## src/rtl/output_serializer_pkg.sv

```systemverilog
// Shared constants for the output serializer: FSM encodings, default geometry
// and a small width helper used by the serializer and its interface.
`ifndef OUTPUT_SERIALIZER_PKG_SV
`define OUTPUT_SERIALIZER_PKG_SV

package output_serializer_pkg;

  typedef enum logic [0:0] {
    S_IDLE = 1'b0,
    S_SEND = 1'b1
  } ser_state_t;

  localparam int DEF_DATA_WIDTH    = 4;
  localparam int DEF_WORDS_PER_BUS = 4;
  localparam int DEF_FIFO_DEPTH    = 4;

  // Index width that stays at least one bit even for a single-lane word.
  function automatic int width_min1(input int n);
    return (n > 1) ? $clog2(n) : 1;
  endfunction

endpackage

`endif

```

## src/rtl/output_serializer_if.sv

```systemverilog
// Bus bundle between the upstream data selector, the serializer and the
// downstream nibble consumer.
interface output_serializer_if #(
  parameter int DATA_WIDTH    = 4,
  parameter int WORDS_PER_BUS = 4,
  parameter int FIFO_DEPTH    = 4
);
  localparam int W  = DATA_WIDTH * WORDS_PER_BUS;
  localparam int CW = $clog2(FIFO_DEPTH + 1);

  // Upstream pushes a word whenever data_in_valid=1 (no ready; wBusy is an
  // early-warning backpressure hint). Downstream transfers a nibble on every
  // rising edge where nibble_valid=1 and nibble_ready=1; while nibble_valid=1
  // and nibble_ready=0, nibble_out and word_last hold stable.
  logic [W-1:0]          data_in;
  logic                  data_in_valid;
  logic                  wBusy;
  logic [DATA_WIDTH-1:0] nibble_out;
  logic                  nibble_valid;
  logic                  nibble_ready;
  logic                  word_last;
  logic                  overflow;
  logic [CW-1:0]         count;

  modport master (
    output data_in, data_in_valid, nibble_ready,
    input  wBusy, nibble_out, nibble_valid, word_last, overflow, count
  );

  modport slave (
    input  data_in, data_in_valid, nibble_ready,
    output wBusy, nibble_out, nibble_valid, word_last, overflow, count
  );

endinterface

```

## src/rtl/output_serializer_fifo.sv

```systemverilog
// sync_word_fifo: single-clock word FIFO with occupancy count; full/empty are
// decoded from the count so wrapped pointers never alias.
module sync_word_fifo #(
  parameter int WIDTH = 16,
  parameter int DEPTH = 4
) (
  input  logic                       clk,
  input  logic                       rst,
  input  logic                       wr_en,
  input  logic [WIDTH-1:0]           wr_data,
  input  logic                       rd_en,
  output logic [WIDTH-1:0]           rd_data,
  output logic [$clog2(DEPTH+1)-1:0] count,
  output logic                       full,
  output logic                       empty
);
  localparam int CW = $clog2(DEPTH + 1);
  localparam int AW = (DEPTH > 1) ? $clog2(DEPTH) : 1;

  logic [WIDTH-1:0] mem [DEPTH];
  logic [AW-1:0]    wr_ptr;
  logic [AW-1:0]    rd_ptr;
  logic             wr_acc;
  logic             rd_acc;

  assign full    = (count == CW'(DEPTH));
  assign empty   = (count == '0);
  assign rd_acc  = rd_en && !empty;
  // A full FIFO still takes a write when the head leaves in the same cycle.
  assign wr_acc  = wr_en && (!full || rd_acc);
  assign rd_data = mem[rd_ptr];

  always_ff @(posedge clk or negedge rst) begin
    if (!rst) begin
      wr_ptr <= '0;
      rd_ptr <= '0;
      count  <= '0;
    end else begin
      if (wr_acc) wr_ptr <= wr_ptr + 1'b1;
      if (rd_acc) rd_ptr <= rd_ptr + 1'b1;
      if (wr_acc && !rd_acc)      count <= count + 1'b1;
      else if (!wr_acc && rd_acc) count <= count - 1'b1;
    end
  end

  always_ff @(posedge clk) begin
    if (wr_acc) mem[wr_ptr] <= wr_data;
  end

endmodule

```

## src/rtl/output_serializer.sv

```systemverilog
// Buffers upstream words in a small FIFO and streams each one out LSB lane
// first, back-to-back across words, with a sticky overflow flag.
module output_serializer
  import output_serializer_pkg::*;
#(
  parameter int DATA_WIDTH    = DEF_DATA_WIDTH,
  parameter int WORDS_PER_BUS = DEF_WORDS_PER_BUS,
  parameter int FIFO_DEPTH    = DEF_FIFO_DEPTH
) (
  input  logic                clk,
  input  logic                rst,
  output_serializer_if.slave  bus,
  output ser_state_t          dbg_state
);
  localparam int W  = DATA_WIDTH * WORDS_PER_BUS;
  localparam int CW = $clog2(FIFO_DEPTH + 1);
  localparam int IW = width_min1(WORDS_PER_BUS);
  localparam logic [IW-1:0] LAST_IDX = IW'(WORDS_PER_BUS - 1);

  ser_state_t            state;
  logic [W-1:0]          shift_reg;
  logic [W-1:0]          head;
  logic [IW-1:0]         index;
  logic [IW-1:0]         next_index;
  logic [CW-1:0]         fifo_count;
  logic                  fifo_full;
  logic                  fifo_empty;
  logic                  lane_last;
  logic                  pop;
  logic                  drop;
  logic [DATA_WIDTH-1:0] nibble_q;
  logic                  valid_q;
  logic                  last_q;
  logic                  overflow_q;

  assign lane_last  = (index == LAST_IDX);
  assign next_index = index + 1'b1;

  // Pop from IDLE, or exactly when the final lane is handed off, so words
  // follow each other without a bubble.
  assign pop  = !fifo_empty &&
                ((state == S_IDLE) ||
                 (state == S_SEND && bus.nibble_ready && lane_last));
  assign drop = bus.data_in_valid && fifo_full && !pop;

  sync_word_fifo #(
    .WIDTH (W),
    .DEPTH (FIFO_DEPTH)
  ) u_fifo (
    .clk     (clk),
    .rst     (rst),
    .wr_en   (bus.data_in_valid),
    .wr_data (bus.data_in),
    .rd_en   (pop),
    .rd_data (head),
    .count   (fifo_count),
    .full    (fifo_full),
    .empty   (fifo_empty)
  );

  always_ff @(posedge clk or negedge rst) begin
    if (!rst) begin
      state      <= S_IDLE;
      shift_reg  <= '0;
      index      <= '0;
      nibble_q   <= '0;
      valid_q    <= 1'b0;
      last_q     <= 1'b0;
      overflow_q <= 1'b0;
    end else begin
      if (drop) overflow_q <= 1'b1;

      if (pop) begin
        state     <= S_SEND;
        shift_reg <= head;
        index     <= '0;
        nibble_q  <= head[DATA_WIDTH-1:0];
        valid_q   <= 1'b1;
        last_q    <= (LAST_IDX == '0);
      end else if (state == S_SEND && bus.nibble_ready) begin
        if (lane_last) begin
          state   <= S_IDLE;
          valid_q <= 1'b0;
          last_q  <= 1'b0;
        end else begin
          index    <= next_index;
          nibble_q <= shift_reg[next_index*DATA_WIDTH +: DATA_WIDTH];
          last_q   <= (next_index == LAST_IDX);
        end
      end
    end
  end

  // One slot of headroom covers the word already in the upstream register.
  assign bus.wBusy        = (fifo_count >= CW'(FIFO_DEPTH - 1));
  assign bus.count        = fifo_count;
  assign bus.nibble_out   = nibble_q;
  assign bus.nibble_valid = valid_q;
  assign bus.word_last    = last_q;
  assign bus.overflow     = overflow_q;
  assign dbg_state        = state;

endmodule

```

## src/flat_wrapper.sv

```systemverilog
// flat-port wrapper written by rule: the top's interface ports become plain ports
module output_serializer_flat import output_serializer_pkg::*;
#(
  parameter int DATA_WIDTH    = DEF_DATA_WIDTH,
  parameter int WORDS_PER_BUS = DEF_WORDS_PER_BUS,
  parameter int FIFO_DEPTH    = DEF_FIFO_DEPTH
)
  (clk, rst, dbg_state, bus_data_in, bus_data_in_valid, bus_nibble_ready, bus_wBusy, bus_nibble_out, bus_nibble_valid, bus_word_last, bus_overflow, bus_count);
  output_serializer_if #(.DATA_WIDTH(DATA_WIDTH), .WORDS_PER_BUS(WORDS_PER_BUS), .FIFO_DEPTH(FIFO_DEPTH)) bus_i ();
  input  logic clk;
  input  logic rst;
  output ser_state_t dbg_state;
  input wire logic [$bits(bus_i.data_in)-1:0] bus_data_in;
  input wire logic [$bits(bus_i.data_in_valid)-1:0] bus_data_in_valid;
  input wire logic [$bits(bus_i.nibble_ready)-1:0] bus_nibble_ready;
  output wire logic [$bits(bus_i.wBusy)-1:0] bus_wBusy;
  output wire logic [$bits(bus_i.nibble_out)-1:0] bus_nibble_out;
  output wire logic [$bits(bus_i.nibble_valid)-1:0] bus_nibble_valid;
  output wire logic [$bits(bus_i.word_last)-1:0] bus_word_last;
  output wire logic [$bits(bus_i.overflow)-1:0] bus_overflow;
  output wire logic [$bits(bus_i.count)-1:0] bus_count;
  assign bus_i.data_in = bus_data_in;
  assign bus_i.data_in_valid = bus_data_in_valid;
  assign bus_i.nibble_ready = bus_nibble_ready;
  assign bus_wBusy = bus_i.wBusy;
  assign bus_nibble_out = bus_i.nibble_out;
  assign bus_nibble_valid = bus_i.nibble_valid;
  assign bus_word_last = bus_i.word_last;
  assign bus_overflow = bus_i.overflow;
  assign bus_count = bus_i.count;
  output_serializer #(.DATA_WIDTH(DATA_WIDTH), .WORDS_PER_BUS(WORDS_PER_BUS), .FIFO_DEPTH(FIFO_DEPTH)) u_core (.clk(clk), .rst(rst), .bus(bus_i), .dbg_state(dbg_state));
endmodule
```

## config.mk

```make
export PLATFORM = asap7
export DESIGN_NAME = output_serializer_flat
export DESIGN_NICKNAME = d
export VERILOG_FILES = /design/src/rtl/output_serializer_pkg.sv /design/src/rtl/output_serializer_if.sv /design/src/rtl/output_serializer_fifo.sv /design/src/rtl/output_serializer.sv /design/src/flat_wrapper.sv
export SDC_FILE = /design/constraint.sdc
export NUM_CORES = 1
export LEC_CHECK = 0
export ABC_AREA = 1
export BUFFER_PORTS_ARGS = -buffer_cell BUFx2_ASAP7_75t_R
export CAP_MARGIN = 20
export CORE_MARGIN = 0.5
export CORE_UTILIZATION = 26
export CORNER = BC
export CTS_BUF_LIST = BUFx16f_ASAP7_75t_R
export CTS_CLUSTER_DIAMETER = 10
export DETAILED_ROUTE_END_ITERATION = 12
export HOLD_SLACK_MARGIN = 15.0
export PLACE_DENSITY = 0.5
export SKIP_LAST_GASP = 1
export SLEW_MARGIN = 30
export SYNTH_ARGS = -nofsm -noshare
export SYNTH_HDL_FRONTEND = slang
export SYNTH_SLANG_ARGS = --single-unit
```

## constraint.sdc

```tcl
# times in ps, capacitances in fF
create_clock -name clk -period 550 [get_ports clk]
set_input_delay 110 -clock clk [delete_from_list [all_inputs] [get_ports clk]]
set_output_delay 110 -clock clk [all_outputs]
set_load 0.5 [all_outputs]
```

==> key figures, run 1 <==
Timing
  • Final Hold Viols: 0
  • Final setup vio count: 0
  • Crit path time final: 308 ps
  • RSZ-0062 raised after global routing: no
  • Setup TNS: 0 ps
  • Rel. slew slack: 57.6%
  • Achievable Freq: 3250 MHz
  • Period utilization: 56.0%
  • Worst hold slack: 44.8 ps
  • Max-slew violations: 0
  • Clock Skew: 3.05 ps
  • Slew @ Worst Pin: 136 ps

Die
  • Die Wd: 17.0 um
  • Cell row count: 59
  • Core Area: 255 um2
  • Ports: 32
  • Die area: 290 um2
  • Initial Utilization: 26.3%
  • Chip height: 17.0 um

Routing
  • Via count: 4143
  • First-pass detailed-route iteration total: 3
  • Vias per cell: 6.16
  • Routed Antenna Nets: 0
  • M3 WL: 574 um
  • M2 Wirelength: 528 um
  • Starting DRC count in detailed routing: 78
  • M4 routed WL: 56 um
  • DRC viols: 0
  • Drt wl/cell: 1.76 um
  • Total Wirelength: 1.18 mm

Clock network
  • CTS sink cnt: 94
  • Longest Clk Path Bufs: 2
  • Root buffer cell: BUFx16f
  • H-tree depth: 3
  • Hold buffer count at CTS: 0
  • Clk Latency, worst-skew pair: 39 ps
  • Clock transition at the registers of the reported paths: 10 ps
  • Setup Buffers After CTS: 0
  • TritonCTS clock tree: built
  • Post_cts resized: 0
  • CTS Buf Count: 9

Global routing
  • GRT Util Overall: 5.28%
  • Vias in the first global route: 3927
  • Total gr overflow: 0
  • First-pass GRT wire length: 1.92 mm
  • Largest net degree at the start of global routing: 58

Setup path
  • CP delay by family, top: simple AND/OR/NAND/NOR gates
  • Critical Path RT: 573 ps
  • R2r setup slk: 242 ps
  • Buffer and inverter count on the worst path: 1
  • Reg-to-Reg Start: u_core.u_fifo.count[0]$_DFFE_PN0P_
  • CP max stage delay: 69 ps
  • Data arrival, critical path: 332 ps
  • WS Path Type: register to register
  • CP startpoint: u_core.u_fifo.count[0]$_DFFE_PN0P_
  • Crit-path cells: NAND3x1, INVx1, NOR2x1, NAND2x1, XOR2x2
  • Crit-path max FO: 13
  • CP Capture Type: register
  • Worst setup SP type: register
  • CP max-delay cell: NAND2x1

Yosys
  • Synth Register Bits: 94
  • Syn Inst Count: 504
  • Post-Syn Area: 66.9 um2
  • Sequential element share of the synthesized area: 44.9%
  • Synth cell types: 29
  • Mean post-synth cell area: 0.133 um2
  • Synth Warn #: 1

Final layout
  • Max FFs per register: 64
  • Area Growth Syn to Fin: 12.0%
  • Antenna diodes: 0
  • Share of post-route cells with drive strength above 1: 26.8%
  • Nets@finish: 570
  • Filler cells: 1155
  • Post-layout util: 29.4%

Placement
  • # port buffers: 31
  • Routability Congestion: 0.521
  • HPWL after DPL: 797 um

Pwr
  • Power Density: 20200 mW/mm2
  • Pleak: 39.6 nW
  • Max VDD drop: 4.88 mV

Min path
  • Hold Path Origin: u_core.u_fifo.mem[2][1]$_DFFE_PP_
  • Hold WC Path Type: register to register

Outcome
  • Outcome: completed

Flow run
  • Maximum capacitance violations: 0
==> per-layer routing <==
layer	up-vias	track usage, %	share of wire [%]
M7	-	0	0
M6	0	0	0
M5	0	1.15	1.9
M4	25	1.92	4.7
M3	107	10.4	49
M2	2336	12.3	45
M1	1675	-	-
==> logic make-up after synthesis <==
kind of cell / after synthesis / synth area share (%)
AND/OR/NAND/NOR: 150 / 21.0
other: 1 / 0.0654
AO/OA/AOI/OAI: 167 / 25.4
buffers and inverters: 87 / 7.52
XOR/XNOR: 5 / 1.20
flip-flops: 94 / 44.9
==> power by group <==
| group | total, mW | internal (mW) | switching [mW] |
|---|---|---|---|
| logic | 0.698 | 0.342 | 0.355 |
| registers | 0.562 | 0.477 | 0.0840 |
| clock network | 0.258 | 0.153 | 0.105 |
==> path summary, 6_finish.rpt <==
kind                                                   endpoint  cells after the start
setup / recovery            u_core.u_fifo.rd_ptr[1]$_DFFE_PN0P_                      5
hold / removal                u_core.u_fifo.mem[2][1]$_DFFE_PP_                      2
setup reg to reg            u_core.u_fifo.rd_ptr[1]$_DFFE_PN0P_                      5
hold reg to reg               u_core.u_fifo.mem[2][1]$_DFFE_PP_                      2
max in group asynchronous      u_core.shift_reg[12]$_DFFE_PN0P_                      1
min in group asynchronous  u_core.bus.nibble_out[1]$_DFFE_PN0P_                      1
==> area by class of cell <==
type | instances | area (um2) | share of cell area (%)
clock inverter | 7 | 0.423 | 0.564
tap | 118 | 3.44 | 4.59
sequential | 94 | 30.0 | 40.1
tie | 30 | 1.31 | 1.75
timing repair buffer | 32 | 2.35 | 3.13
clock buffer | 9 | 2.89 | 3.85
inverter | 61 | 2.68 | 3.58
multi-input combinational | 322 | 31.8 | 42.4
==> through the flow <==
step                setup slack, ps  std cells  instance area [um2]  power, mW
floorplan                       299        533                 68.2       1.21
global placement                244        657                 71.6       1.26
detailed placement              240        657                 71.6       1.27
CTS                             243        673                 74.9       1.53
global route                    229        673                 74.9       1.58
finish                          242        673                 74.9       1.52
==> cell usage after synthesis <==
master | instances | area, um2
AND2x2 | 6 | 0.525
AND4x1 | 1 | 0.102
AO21x1 | 51 | 4.46
AO21x2 | 9 | 0.919
AO22x1 | 1 | 0.131
AOI211x1 | 1 | 0.175
AOI21x1 | 9 | 1.05
AOI22x1 | 4 | 0.583
BUFx2 | 13 | 0.948
BUFx3 | 8 | 0.700
BUFx4f | 1 | 0.117
BUFx6f | 4 | 0.583
DFFASRHQNx1 | 30 | 11.4
DFFHQNx1 | 64 | 18.7
INVx1 | 60 | 2.62
INVx2 | 1 | 0.0583
NAND2x1 | 92 | 8.05
NAND2x2 | 5 | 0.729
NAND3x1 | 7 | 1.12
NOR2x1 | 36 | 3.15
NOR2x2 | 1 | 0.146
OA21x2 | 76 | 7.76
OAI21x1 | 15 | 1.75
OAI22x1 | 1 | 0.146
OR2x2 | 1 | 0.0875
OR5x1 | 1 | 0.117
TIEHIx1 | 1 | 0.0437
XNOR2x2 | 1 | 0.160
XOR2x2 | 4 | 0.642
==> cells in the final DEF, fill, tap and decap left out, drive strengths merged <==
master	n
TIEHI	30
DFFASRHQN	30
NAND2	97
AND2	6
NOR2	37
XOR2	4
AOI22	4
OR2	1
AO21	60
OR5	1
OA21	76
DFFHQN	64
OAI22	1
AO22	1
AND4	1
AOI21	9
INV	68
XNOR2	1
AOI211	1
NAND3	7
OAI21	15
BUF	41
==> tightest hold or removal path: stages (launching register included) <==
cell,delay [ps]
DFFHQNx1,38
NAND2x1,7
OA21x2,11
No activity file was read; power rests on OpenSTA's default activity.
==> run 2, diff against run 1 <==
==> constraint.sdc (replaced) <==
# times in ps, capacitances in fF
create_clock -name clk -period 310 [get_ports clk]
set_input_delay 62 -clock clk [delete_from_list [all_inputs] [get_ports clk]]
set_output_delay 62 -clock clk [all_outputs]
set_load 0.5 [all_outputs]
==> key figures, run 2 (synthesized netlist as in run 1, its figures left out) <==
Die
  • Core Area: 255 um2 (unchanged)
  • Die Wd: 17.0 um (unchanged)
  • Initial Utilization: 26.3% (unchanged)
  • Die area: 290 um2 (unchanged)
  • Cell row count: 59 (unchanged)
  • Ports: 32 (unchanged)
  • Chip height: 17.0 um (unchanged)

Routing
  • Starting DRC count in detailed routing: 67 (-14%)
  • Drt wl/cell: 1.72 um (-2.1%)
  • Routed Antenna Nets: 0 (unchanged)
  • DRC viols: 0 (unchanged)
  • First-pass detailed-route iteration total: 4 (+1)
  • Vias per cell: 5.99 (-2.7%)
  • Via count: 4085 (-1.4%)
  • Total Wirelength: 1.17 mm (-0.76%)

Setup path
  • Reg-to-Reg Start: u_core.u_fifo.count[0]$_DFFE_PN0P_
  • Data arrival, critical path: 258 ps (-73 ps)
  • CP Capture Type: register
  • Critical Path RT: 334 ps (-240 ps)
  • R2r endpoint: u_core.u_fifo.rd_ptr[1]$_DFFE_PN0P_
  • R2r setup slk: 76 ps (-166 ps)
  • WS Path Type: register to register
  • Worst R2R Path Depth: 5 (unchanged)
  • Worst setup SP type: register
  • Crit-path max FO: 13 (unchanged)

Timing
  • Final Hold Viols: 0 (unchanged)
  • RSZ-0062 raised after global routing: no
  • Achievable Freq: 4270 MHz (+31%)
  • Setup TNS: 0 ps (unchanged)
  • Rel. slew slack: 63.4% (+5.8 points)
  • Max-slew violations: 0 (unchanged)
  • Crit path time final: 234 ps (-73.6 ps)
  • Clock Skew: 3.83 ps (+0.774 ps)
  • Slew @ Worst Pin: 117 ps (-18.6 ps)
  • Final setup vio count: 0 (unchanged)
  • Worst hold slack: 36.8 ps (-8.05 ps)
  • Final WS setup: 75.5 ps (-166 ps)
  • Period utilization: 75.6% (+20 points)

Min path
  • Hold WC Path Type: primary input to register
  • Hold path cells: 2 (unchanged)
  • Hold Path Origin: bus_data_in_valid
  • Hold EP: u_core.bus.overflow$_DFFE_PN0P_

Clock network
  • CTS Buf Count: 9 (unchanged)
  • CTS sink cnt: 94 (unchanged)
  • Clk Latency, worst-skew pair: 40 ps (about the same)
  • Setup Buffers After CTS: 0 (unchanged)
  • Root buffer cell: BUFx16f
  • Clock transition at the registers of the reported paths: 10 ps (about the same)
  • Post_cts resized: 0 (unchanged)
  • Hold buffer count at CTS: 0 (unchanged)
  • Longest Clk Path Bufs: 2 (unchanged)
  • TritonCTS clock tree: built
  • H-tree depth: 3 (unchanged)

Final layout
  • Post-layout util: 30.0% (+0.60 points)
  • Share of post-route cells with drive strength above 1: 28.5% (+1.7 points)
  • Area Growth Syn to Fin: 14.3%
  • Most frequent cells in the layout: NAND2x1 (92), OA21x2 (76), DFFHQNx1 (64)
  • Most common cell after layout, fill and taps aside: NAND2x1
  • Max FFs per register: 64 (unchanged)
  • Nets@finish: 579 (+1.6%)
  • Filler cells: 1186 (+2.7%)
  • Antenna diodes: 0 (unchanged)
  • Layout Cells excl Fill: 682 (+1.3%)

Global routing
  • GRT Util Overall: 5.26% (-0.015 points)
  • First-pass GRT wire length: 1.91 mm (-0.42%)
  • Largest net degree at the start of global routing: 50 (-14%)
  • Vias in the first global route: 3837 (-2.3%)
  • Total gr overflow: 0 (unchanged)

Outcome
  • Outcome: completed

Placement
  • Routability Congestion: 0.522 (+0.31%)
  • # port buffers: 31 (unchanged)
  • HPWL after DPL: 846 um (+6.1%)
  • Placement Setup Slack: 79.9 ps (-161 ps)
  • Placed cells: 666 (+1.4%)

Flow run
  • Maximum capacitance violations: 0 (unchanged)

Pwr
  • Max VDD drop: 7.81 mV (+60%)
  • Pleak: 41.2 nW (+4.1%)
  • Power Density: 36000 mW/mm2 (+78%)
[run 2: cell type report]
| cell class | count | area (um2) | area share, % |
|---|---|---|---|
| clock buffers | 10 | 3.21 | 4.20 |
| multi-input cells | 322 | 31.8 | 41.6 |
| repair buffers | 41 | 3.25 | 4.25 |
| clock inverters | 6 | 0.714 | 0.935 |
| tie cells | 30 | 1.31 | 1.72 |
| well taps | 118 | 3.44 | 4.50 |
| inverters | 61 | 2.68 | 3.51 |
| flip-flops and latches | 94 | 30.0 | 39.3 |
[run 2: per-layer routing]
layer  global-route usage, %  wire length, um  vias up
M5                      1.08               18        0
M7                         0                0        -
M2                      12.2              496     2228
M3                      10.4              578      141
M6                         0                0        0
M1                         -                -     1693
M4                      2.04               80       23
[run 2: report_power, final]
group / total [mW] / internal [mW] / switching (mW) / leakage, nW
combinational: 1.25 / 0.619 / 0.627 / 24.6
clock: 0.504 / 0.304 / 0.200 / 3.63
sequential: 1.00 / 0.847 / 0.156 / 12.9
[run 2: worst max-delay path by stage]
stage | startpoint | endpoint | slack (ps) | depth (start not counted)
final | u_core.u_fifo.count[0]$_DFFE_PN0P_ | u_core.u_fifo.rd_ptr[1]$_DFFE_PN0P_ | 76 | 5
after floorplan | u_core.u_fifo.count[1]$_DFFE_PN0P_ | u_core.u_fifo.rd_ptr[1]$_DFFE_PN0P_ | 101 | 6
after global routing | u_core.u_fifo.count[0]$_DFFE_PN0P_ | u_core.u_fifo.rd_ptr[1]$_DFFE_PN0P_ | 65 | 5
after CTS | u_core.u_fifo.count[0]$_DFFE_PN0P_ | u_core.u_fifo.rd_ptr[1]$_DFFE_PN0P_ | 77 | 5
after detailed placement | u_core.u_fifo.count[0]$_DFFE_PN0P_ | u_core.u_fifo.rd_ptr[1]$_DFFE_PN0P_ | 80 | 5
after global placement | bus_nibble_ready | u_core.u_fifo.count[0]$_DFFE_PN0P_ | 82 | 7
[run 2: stage by stage]
stage	power, mW	cell area, um2
2_1_floorplan	2.14	68.2
3_3_place_gp	2.26	72.5
3_5_place_dp	2.27	72.5
4_1_cts	2.77	76.4
5_1_grt	2.85	76.4
6_report	2.75	76.4
[run 2: worst max-delay path, cell delays in order, from the launching register on]
cell and delay, ps:
DFFASRHQNx1 63, NAND3x1 14, INVx1 20, NOR2x1 26, NAND2x1 54, XOR2x2 38
==> run 3, diff against run 2 <==
--- a/config.mk
+++ b/config.mk
@@ -15,7 +15,7 @@
 export CTS_CLUSTER_DIAMETER = 10
 export DETAILED_ROUTE_END_ITERATION = 12
 export HOLD_SLACK_MARGIN = 15.0
-export PLACE_DENSITY = 0.5
+export PLACE_DENSITY = 0.51
 export SKIP_LAST_GASP = 1
 export SLEW_MARGIN = 30
 export SYNTH_ARGS = -nofsm -noshare
==> constraint.sdc (replaced) <==
# times in ps, capacitances in fF
create_clock -name clk -period 207 [get_ports clk]
set_input_delay 41.4 -clock clk [delete_from_list [all_inputs] [get_ports clk]]
set_output_delay 41.4 -clock clk [all_outputs]
set_load 0.5 [all_outputs]
==> key figures, run 3 (synthesized netlist as in run 1, its figures left out) <==
Timing
  • Achievable Freq: 5030 MHz (+18%)
  • Crit path time final: 199 ps (-35.8 ps)
  • Final setup vio count: 0 (unchanged)
  • Setup TNS: 0 ps (unchanged)
  • Final WS setup: 8.37 ps (-67.2 ps)
  • RSZ-0062 raised after global routing: no
  • Clock Skew: 3.01 ps (-0.815 ps)
  • Slew @ Worst Pin: 109 ps (-7.96 ps)
  • Max-slew violations: 0 (unchanged)
  • Final Hold Viols: 0 (unchanged)
  • Period utilization: 96.0% (+20 points)
  • Rel. slew slack: 65.9% (+2.5 points)
  • Worst hold slack: 16.2 ps (-20.6 ps)

Setup path
  • Critical Path RT: 232 ps (-102 ps)
  • Crit-path max FO: 4 (-9)
  • WS Path Type: register to register
  • Data arrival, critical path: 223 ps (-35 ps)
  • Worst setup SP type: register
  • CP Capture Type: register

Final layout
  • Most common cell after layout, fill and taps aside: NAND2x1
  • Most frequent cells in the layout: NAND2x1 (91), OA21x2 (76), DFFHQNx1 (64)
  • Nets@finish: 593 (+2.4%)
  • Design Area, Final: 77.8 um2 (+1.7%)
  • Area Growth Syn to Fin: 16.2%
  • Layout Cells excl Fill: 696 (+2.1%)
  • Share of post-route cells with drive strength above 1: 30.3% (+1.7 points)
  • Post-layout util: 30.5% (+0.52 points)
  • Max FFs per register: 64 (unchanged)
  • Antenna diodes: 0 (unchanged)

Global routing
  • M4 GRT Util: 2.07% (+0.027 points)
  • Total gr overflow: 0 (unchanged)
  • Grt peak-use layer: M2
  • First-pass GRT wire length: 1.93 mm (+0.99%)
  • Largest net degree at the start of global routing: 46 (-8.0%)
  • Vias in the first global route: 3895 (+1.5%)
  • GRT M2 Usage: 13.0% (+0.77 points)
  • Grt M3 use: 10.2% (-0.16 points)
  • GRT Util Overall: 5.38% (+0.12 points)

Pwr
  • Max VDD drop: 14.1 mV (+80%)
  • Post-layout total power: 4.15 mW (+51%)
  • Pleak: 42.9 nW (+4.1%)
  • Power Density: 53300 mW/mm2 (+48%)

Clock network
  • Setup Buffers After CTS: 0 (unchanged)
  • Root buffer cell: BUFx16f
  • CTS sink cnt: 94 (unchanged)
  • TritonCTS clock tree: built
  • CTS Buf Count: 9 (unchanged)
  • H-tree depth: 3 (unchanged)
  • Clk Latency, worst-skew pair: 39 ps (about the same)
  • Hold buffer count at CTS: 0 (unchanged)
  • Clock transition at the registers of the reported paths: 9 ps (about the same)
  • Longest Clk Path Bufs: 2 (unchanged)

Min path
  • Hold WC Path Type: primary input to asynchronous set/reset pin

Routing
  • Total Wirelength: 1.20 mm (+2.0%)
  • DRC viols: 0 (unchanged)
  • Vias per cell: 6.06 (+1.1%)
  • Via count: 4216 (+3.2%)
  • Routed Antenna Nets: 0 (unchanged)
  • First-pass detailed-route iteration total: 3 (-1)
  • Starting DRC count in detailed routing: 84 (+25%)
  • Drt wl/cell: 1.72 um (about the same)

Placement
  • HPWL after DPL: 868 um (+2.6%)
  • Placed cells: 680 (+2.1%)
  • DP Area: 74.1 um2 (+2.2%)
  • Routability Congestion: 0.528 (+1.1%)
  • Placement Setup Slack: 9.14 ps (-70.7 ps)
  • # port buffers: 31 (unchanged)

Die
  • Die area: 290 um2 (unchanged)
  • Die Wd: 17.0 um (unchanged)
  • Chip height: 17.0 um (unchanged)
  • Initial Utilization: 26.3% (unchanged)
  • Cell row count: 59 (unchanged)
  • Core Area: 255 um2 (unchanged)
  • Ports: 32 (unchanged)

Flow run
  • Maximum capacitance violations: 0 (unchanged)

Outcome
  • Outcome: completed
[run 3: cell types whose count changed in the layout (fill, tap and decap cells not counted), sizes merged]
cell,previous run,this run
BUF,51,64
INV,66,67
[run 3: cell type report]
type                    count  area [um2]
clock inverters             7       0.714
tie cells                  30        1.31
multi-input cells         322        31.9
well taps                 118        3.44
fillers                  1191         177
inverters                  61        2.68
repair buffers             55        4.83
clock buffers               9        2.89
flip-flops and latches     94        30.0
[run 3: power breakdown]
| part | internal, mW | switching, mW |
|---|---|---|
| Clock | 0.410 | 0.290 |
| Combinational | 0.988 | 0.975 |
| Sequential | 1.27 | 0.216 |
[run 3: critical path, stage by stage (launching register included)]
cell and delay [ps]:
DFFASRHQNx1 55, NAND3x1 24, INVx1 12, NOR2x1 21, BUFx3 20, NAND2x1 9, AND2x2 19, XOR2x2 24
[run 3: per-layer routing]
layer / share of wire [%] / up-vias / routed length (um)
M5: 1.7 / 0 / 20
M1: - / 1721 / -
M7: 0 / - / 0
M2: 44 / 2335 / 525
M3: 48 / 139 / 572
M6: 0 / 0 / 0
M4: 6.5 / 21 / 78
[run 3: worst paths after layout]
| kind | from | to | slack, ps | cells past startpoint |
|---|---|---|---|---|
| setup reg to reg | u_core.u_fifo.count[0]$_DFFE_PN0P_ | u_core.u_fifo.count[0]$_DFFE_PN0P_ | 8 | 7 |
| setup / recovery | u_core.u_fifo.count[0]$_DFFE_PN0P_ | u_core.u_fifo.count[0]$_DFFE_PN0P_ | 8 | 7 |
| hold reg to reg | u_core.u_fifo.mem[3][2]$_DFFE_PP_ | u_core.u_fifo.mem[3][2]$_DFFE_PP_ | 45 | 2 |
| max in group asynchronous | rst | u_core.shift_reg[13]$_DFFE_PN0P_ | 162 | 1 |
| hold / removal | rst | u_core.bus.nibble_out[3]$_DFFE_PN0P_ | 16 | 1 |
| min in group clk | bus_data_in_valid | u_core.bus.overflow$_DFFE_PN0P_ | 17 | 2 |
[run 3: timing repair]
| action | CTS | global route |
|---|---|---|
| resized for setup | 0 | 1 |
| endpoints found under the setup margin | 0 | 3 |
| endpoints found under the hold margin | 0 | 0 |
